<file path="src/rtl/bouncing_sprite_engine.sv">
`default_nettype none
// ============================================================================
// Module   : bouncing_sprite_engine
// Brief    : N-sprite bouncing-square renderer; positions step once per frame
//            via a sequential per-sprite update FSM, with wall-bounce events.
// Revision : 1.0 - initial release
// ============================================================================
module bouncing_sprite_engine #(
    parameter int N_SPRITES = 4,
    parameter int SIZE      = 64,
    parameter int H_RES     = 640,
    parameter int V_RES     = 480,
    parameter int DX_BASE   = 2,
    parameter int DY_BASE   = 3,
    parameter logic [6*N_SPRITES-1:0] PALETTE =
        {6'b111100, 6'b000011, 6'b001100, 6'b110000}
) (
    input  logic       clk,
    input  logic       rst_n,
    input  logic       vsync,
    input  logic       video_active,
    input  logic [9:0] pix_x,
    input  logic [9:0] pix_y,
    input  logic       pause,
    input  logic       speed_x2,
    output logic [5:0] rgb,
    output logic       bounce_pulse,
    output logic [7:0] bounce_count,
    output logic       busy
);

    localparam int                 C_IDX_W = (N_SPRITES > 1) ? $clog2(N_SPRITES) : 1;
    localparam logic [9:0]         C_XL    = 10'(H_RES - SIZE);
    localparam logic [9:0]         C_YL    = 10'(V_RES - SIZE);
    localparam logic [10:0]        C_SIZE  = 11'(SIZE);
    localparam logic [C_IDX_W-1:0] C_LAST  = C_IDX_W'(N_SPRITES - 1);

    typedef enum logic [0:0] {
        S_IDLE   = 1'b0,
        S_UPDATE = 1'b1
    } state_t;

    state_t               r_state;
    logic [C_IDX_W-1:0]   r_idx;
    logic                 r_vsync_q;
    logic                 r_x2;
    logic [9:0]           r_x [N_SPRITES];
    logic [9:0]           r_y [N_SPRITES];
    logic [N_SPRITES-1:0] r_xdir;
    logic [N_SPRITES-1:0] r_ydir;

    logic        w_tick;
    logic [9:0]  w_bx, w_by, w_sx, w_sy;
    logic [11:0] w_xs, w_ys;
    logic [1:0]  w_nb;

    // Result packing: {bounce, new_dir, new_pos}. The sum is formed in 11 bits
    // and the decrement path never goes below zero.
    function automatic logic [11:0] axis_step(input logic [9:0] pos, input logic dir,
                                              input logic [9:0] spd, input logic [9:0] lim);
        logic [10:0] sum;
        sum = {1'b0, pos} + {1'b0, spd};
        if (dir) begin
            if (sum >= {1'b0, lim}) return {1'b1, 1'b0, lim};
            else                    return {1'b0, 1'b1, sum[9:0]};
        end else begin
            if (pos <= spd) return {1'b1, 1'b1, 10'd0};
            else            return {1'b0, 1'b0, pos - spd};
        end
    endfunction

    assign w_tick = vsync & ~r_vsync_q & ~pause & (r_state == S_IDLE);
    assign busy   = (r_state == S_UPDATE);

    always_comb begin
        w_bx = 10'(DX_BASE) + 10'(r_idx);
        w_by = 10'(DY_BASE) + 10'(r_idx);
        w_sx = r_x2 ? {w_bx[8:0], 1'b0} : w_bx;
        w_sy = r_x2 ? {w_by[8:0], 1'b0} : w_by;
        w_xs = axis_step(r_x[r_idx], r_xdir[r_idx], w_sx, C_XL);
        w_ys = axis_step(r_y[r_idx], r_ydir[r_idx], w_sy, C_YL);
        w_nb = {1'b0, w_xs[11]} + {1'b0, w_ys[11]};
    end

    always_ff @(posedge clk or negedge rst_n) begin
        if (!rst_n) begin
            r_state      <= S_IDLE;
            r_idx        <= '0;
            r_vsync_q    <= 1'b0;
            r_x2         <= 1'b0;
            bounce_pulse <= 1'b0;
            bounce_count <= 8'd0;
            for (int i = 0; i < N_SPRITES; i++) begin
                r_x[i]    <= 10'(i * (H_RES / N_SPRITES));
                r_y[i]    <= 10'(i * 64);
                r_xdir[i] <= (i % 2 == 0);
                r_ydir[i] <= 1'b1;
            end
        end else begin
            r_vsync_q    <= vsync;
            bounce_pulse <= 1'b0;
            case (r_state)
                S_IDLE: begin
                    if (w_tick) begin
                        r_state <= S_UPDATE;
                        r_idx   <= '0;
                        r_x2    <= speed_x2;
                    end
                end
                S_UPDATE: begin
                    r_x[r_idx]    <= w_xs[9:0];
                    r_xdir[r_idx] <= w_xs[10];
                    r_y[r_idx]    <= w_ys[9:0];
                    r_ydir[r_idx] <= w_ys[10];
                    bounce_pulse  <= |w_nb;
                    bounce_count  <= bounce_count + {6'd0, w_nb};
                    if (r_idx == C_LAST) begin
                        r_state <= S_IDLE;
                        r_idx   <= '0;
                    end else begin
                        r_idx <= r_idx + C_IDX_W'(1);
                    end
                end
                default: r_state <= S_IDLE;
            endcase
        end
    end

    logic [N_SPRITES-1:0] w_hit;
    logic [5:0]           w_color;

    generate
        for (genvar g = 0; g < N_SPRITES; g++) begin : g_hit
            assign w_hit[g] = ({1'b0, pix_x} >= {1'b0, r_x[g]}) &&
                              ({1'b0, pix_x} <  ({1'b0, r_x[g]} + C_SIZE)) &&
                              ({1'b0, pix_y} >= {1'b0, r_y[g]}) &&
                              ({1'b0, pix_y} <  ({1'b0, r_y[g]} + C_SIZE));
        end
    endgenerate

    // Walk from the top index down so the lowest-index hit has the last word.
    always_comb begin
        w_color = 6'd0;
        for (int i = N_SPRITES - 1; i >= 0; i--) begin
            if (w_hit[i]) w_color = PALETTE[6*i +: 6];
        end
    end

    always_ff @(posedge clk or negedge rst_n) begin
        if (!rst_n) rgb <= 6'd0;
        else        rgb <= video_active ? w_color : 6'd0;
    end

endmodule
`default_nettype wire
</file>
<file path="config.mk">
export PLATFORM = asap7
export DESIGN_NAME = bouncing_sprite_engine
export DESIGN_NICKNAME = d
export VERILOG_FILES = /design/src/rtl/bouncing_sprite_engine.sv
export SDC_FILE = /design/constraint.sdc
export NUM_CORES = 1
export LEC_CHECK = 0
export BUFFER_PORTS_ARGS = -buffer_cell BUFx2_ASAP7_75t_R
export CAP_MARGIN = 10
export CELL_PAD_IN_SITES_DETAIL_PLACEMENT = 0
export CELL_PAD_IN_SITES_GLOBAL_PLACEMENT = 1
export CORE_MARGIN = 1
export CORE_UTILIZATION = 50
export CORNER = WC
export CTS_BUF_LIST = BUFx16f_ASAP7_75t_R
export CTS_CLUSTER_DIAMETER = 10
export CTS_CLUSTER_SIZE = 10
export DETAILED_ROUTE_END_ITERATION = 12
export GPL_TIMING_DRIVEN = 0
export PLACE_DENSITY_LB_ADDON = 0.3
export SYNTH_ARGS = -nofsm -noshare
export SYNTH_HDL_FRONTEND = slang
export SYNTH_SLANG_ARGS = --single-unit
</file>
<file path="constraint.sdc">
# times in ps, capacitances in fF
create_clock -name clk -period 1350 [get_ports clk]
set_input_delay 135 -clock clk [delete_from_list [all_inputs] [get_ports clk]]
set_output_delay 135 -clock clk [all_outputs]
set_load 2 [all_outputs]
</file>
==> summary.md <==
| Metric | Value |
|---|---|
| Vias in the first global route | `9454` |
| H-tree Lvls | `3` |
| Placer Congestion | `0.583` |
| Share of post-route cells with drive strength above 1 | `0.395` |
| Fill cells | `1465` |
| First-pass GRT wire length | `5.24 mm` |
| Final WS setup | `249 ps` |
| Gr busiest metal | `M2` |
| Ys flop type | `DFFASRHQNx1` |
| RSZ-0062 raised after global routing | `false` |
| Worst skew pair latency | `69 ps` |
| Vias per inst | `8.11` |
| Min-delay worst type | `input port to flip-flop` |
| CTS max path bufs | `2` |
| Register bit total from synthesis | `105` |
| Row cnt | `60` |
| Post-CTS Resized | `0` |
| Post-layout instance area | `152 um2` |
| Max rail drop VDD | `2.36 mV` |
| MaxCap Viol Count | `0` |
| Slowest CP cell | `DFFASRHQNx1` |
| Yosys cell types | `49` |
| Synth top area cells | `DFFASRHQNx1 29%, AO21x1 6.6%, OA21x2 6.0%` |
| Final Hold Vio Count | `0` |
| Power Density | `5610 nW/um2` |
| DRC Markers | `0` |
| Full die area | `344 um2` |
| WL/cell | `2.59 um` |
| Root Driver | `BUFx16f` |
| Synth Instances | `1063` |
| Ys Warns | `1` |
| Global routing usage on M2 | `0.297` |
| Gr ovfl total | `0` |
| Initial DRC count | `273` |
| Slew @ Worst Pin | `188 ps` |
| Area overhead of the layout relative to synthesis | `10.8%` |
| Final Cycle Share | `0.816` |
| Core Region | `267 um2` |
| Global Route M3 Usage | `0.252` |
| Most frequent CP cell | `FAx1` |
| WP buf/inv | `4` |
| Sequential-to-total area share from yosys stat | `0.291` |
| Final setup violation count | `0` |
| Clock Skews | `5.81 ps` |
| Die Y | `18.5 um` |
| Worst path required time | `1387 ps` |
| Netlist Area Pre-Place | `137 um2` |
| Total track usage | `0.121` |
| Largest net degree at the start of global routing | `45` |
| DRT Pass-1 Iters | `4` |
| Clk slew on worst S/H paths | `19 ps` |
| Critical Path Fanout Max | `10` |
| Static leakage | `1.46 uW` |
| ANT cells | `0` |
| Worst setup EP type | `flip-flop` |
| Synth top area share | `0.291` |
| TritonCTS Buffers | `9` |
| CTS tree | `done` |
| Most common cell in the synthesized netlist | `DFFASRHQNx1` |
| Cell taking the most area after synthesis | `DFFASRHQNx1` |
| Die Wd | `18.5 um` |
| CTS sink cnt | `105` |
| Worst rel slew slack | `0.413` |
| Port-buffer cells | `31` |
| Synth top cells by count | `105 x DFFASRHQNx1, 104 x AO21x1, 93 x NAND2x1` |
| Status | `complete, no violations` |
| Hold bufs inserted after CTS | `0` |
| Critical path launch point type | `flip-flop` |
| CP cell instances | `BUFx3, BUFx3, NAND2x1, OA211x2, NOR2x1, AND3x1, FAx1, INVx1, FAx1, FAx1, INVx1, OA31x2, OA21x2, NOR2x1, FAx1, OR3x1, OR3x1, OR3x1, OR2x2, XNOR2x2` |
| Initial Utilization | `0.513` |
| WL final | `3.46 mm` |
| CP top delay family | `simple AND/OR/NAND/NOR gates` |
| Critical setup path kind | `flip-flop to flip-flop` |
| Place WS | `263 ps` |
| Antenna-violating nets left | `0` |
| WP data arrival | `1138 ps` |
| Fmax | `908 MHz` |
| Setup Fix Bufs, Post-CTS | `0` |
| Final setup TNS | `0 ps` |
| Final Max Slew Viols | `0` |
| Grt M4 use | `0.0208` |
| Worst path max stage delay | `116 ps` |
| Mapped Avg Cell Area | `0.129 um2` |
| Placement Cell Area | `148 um2` |
| I/O pin cnt | `42` |
| Fin util | `0.569` |
| Fin crit period | `1101 ps` |
| Via count | `10800` |
| DP Wirelength | `2.58 mm` |
| Post-synthesis async set-or-reset flop share | `1.00` |
| Fin nets | `1245` |
==> final timing paths <==
kind                       depth (start not counted)  slack, ps  startpoint               to
setup / recovery                                  20        249    r_idx[0]  bounce_count[7]
hold / removal                                     1         69       vsync        r_vsync_q
setup reg to reg                                  20        249    r_idx[0]  bounce_count[7]
hold reg to reg                                    2        103   r_ydir[1]        r_ydir[1]
max in group asynchronous                          3       1088       rst_n          r_x[16]
min in group asynchronous                          1         78       rst_n  bounce_count[7]
==> stage by stage <==
stage	power, uW	hold WS (ps)	instances
global placement	774	102	1318
CTS	847	64.7	1336
detailed placement	779	102	1320
finish	851	69.0	1336
floorplan	689	92.2	1167
global route	881	67.0	1336
==> logic make-up after synthesis <==
logic type	count (synthesis)	synth area share
and+or+nand+nor	340	0.224
AOI/OAI and AO/OA	384	0.331
other	1	0.000319
xor gates and xnor gates	37	0.0433
buffers and inverters	163	0.0745
DFF	105	0.291
adders and majority gates	33	0.0359
==> cells in the final DEF, fill, tap and decap left out, drive strengths merged, types with 4 or more instances in the layout <==
master | Yosys | layout
BUF | 77 | 119
DFFASRHQN | 105 | 105
TIEHI | 1 | 105
AO21 | 105 | 105
NAND2 | 93 | 93
INV | 86 | 92
OA21 | 81 | 81
AND2 | 74 | 74
NOR2 | 53 | 53
OA211 | 50 | 50
OR2 | 39 | 39
OR3 | 35 | 35
AOI21 | 25 | 25
MAJ | 25 | 25
AND3 | 22 | 22
XOR2 | 20 | 20
OAI21 | 17 | 17
XNOR2 | 17 | 17
AO22 | 17 | 17
AO32 | 16 | 16
AO211 | 15 | 15
AO221 | 13 | 13
OA22 | 13 | 13
AOI211 | 8 | 8
FA | 8 | 8
AND4 | 7 | 7
OA222 | 6 | 6
OR4 | 5 | 5
OR5 | 4 | 4
OAI22 | 4 | 4
==> layer usage <==
layer  vias to the layer above  wire length (um)
M4                          38               380
M5                           0                42
M3                         739              1740
M7                           -                 0
M6                           0                 0
M1                        3925                 -
M2                        6129              1300
==> registers in the layout, summed over array words and instances, names as in the netlist <==
name and cells:
r_idx 2, r_y 40, rgb 3, bounce_count 8
busy 1, bounce_pulse 1, r_x 40, r_ydir 4
r_x2 1, r_vsync_q 1, r_xdir 4
==> worst reg2reg max path: cells and delay by family, from the launching register on <==
| kind | cells | stage delay (ps) |
|---|---|---|
| flip-flops | 1 | 116 |
| AND/OR/NAND/NOR | 8 | 373 |
| buffers and inverters | 4 | 206 |
| adder cells (fa/ha/maj) | 4 | 169 |
| XOR/XNOR | 1 | 42 |
| AO/OA/AOI/OAI | 3 | 163 |
==> final cells by class <==
type	instances	area (um2)	share of cell area
tie cells	105	4.59	0.0303
multi-input cells	794	86.9	0.573
clock inverters	7	0.744	0.00490
repair buffers	33	3.06	0.0202
inverters	86	3.82	0.0252
well taps	120	3.50	0.0231
clock buffers	9	2.89	0.0190
plain buffers	77	6.39	0.0421
flip-flops and latches	105	39.8	0.262
==> power breakdown <==
| group | leakage, uW | internal (uW) | switching (uW) |
|---|---|---|---|
| logic | 1.14 | 304 | 316 |
| clock network | 0.0716 | 37.5 | 29.2 |
| registers | 0.251 | 123 | 39.5 |
| total | 1.46 | 464 | 385 |
Note: power is estimated with default switching activity, not from simulation.
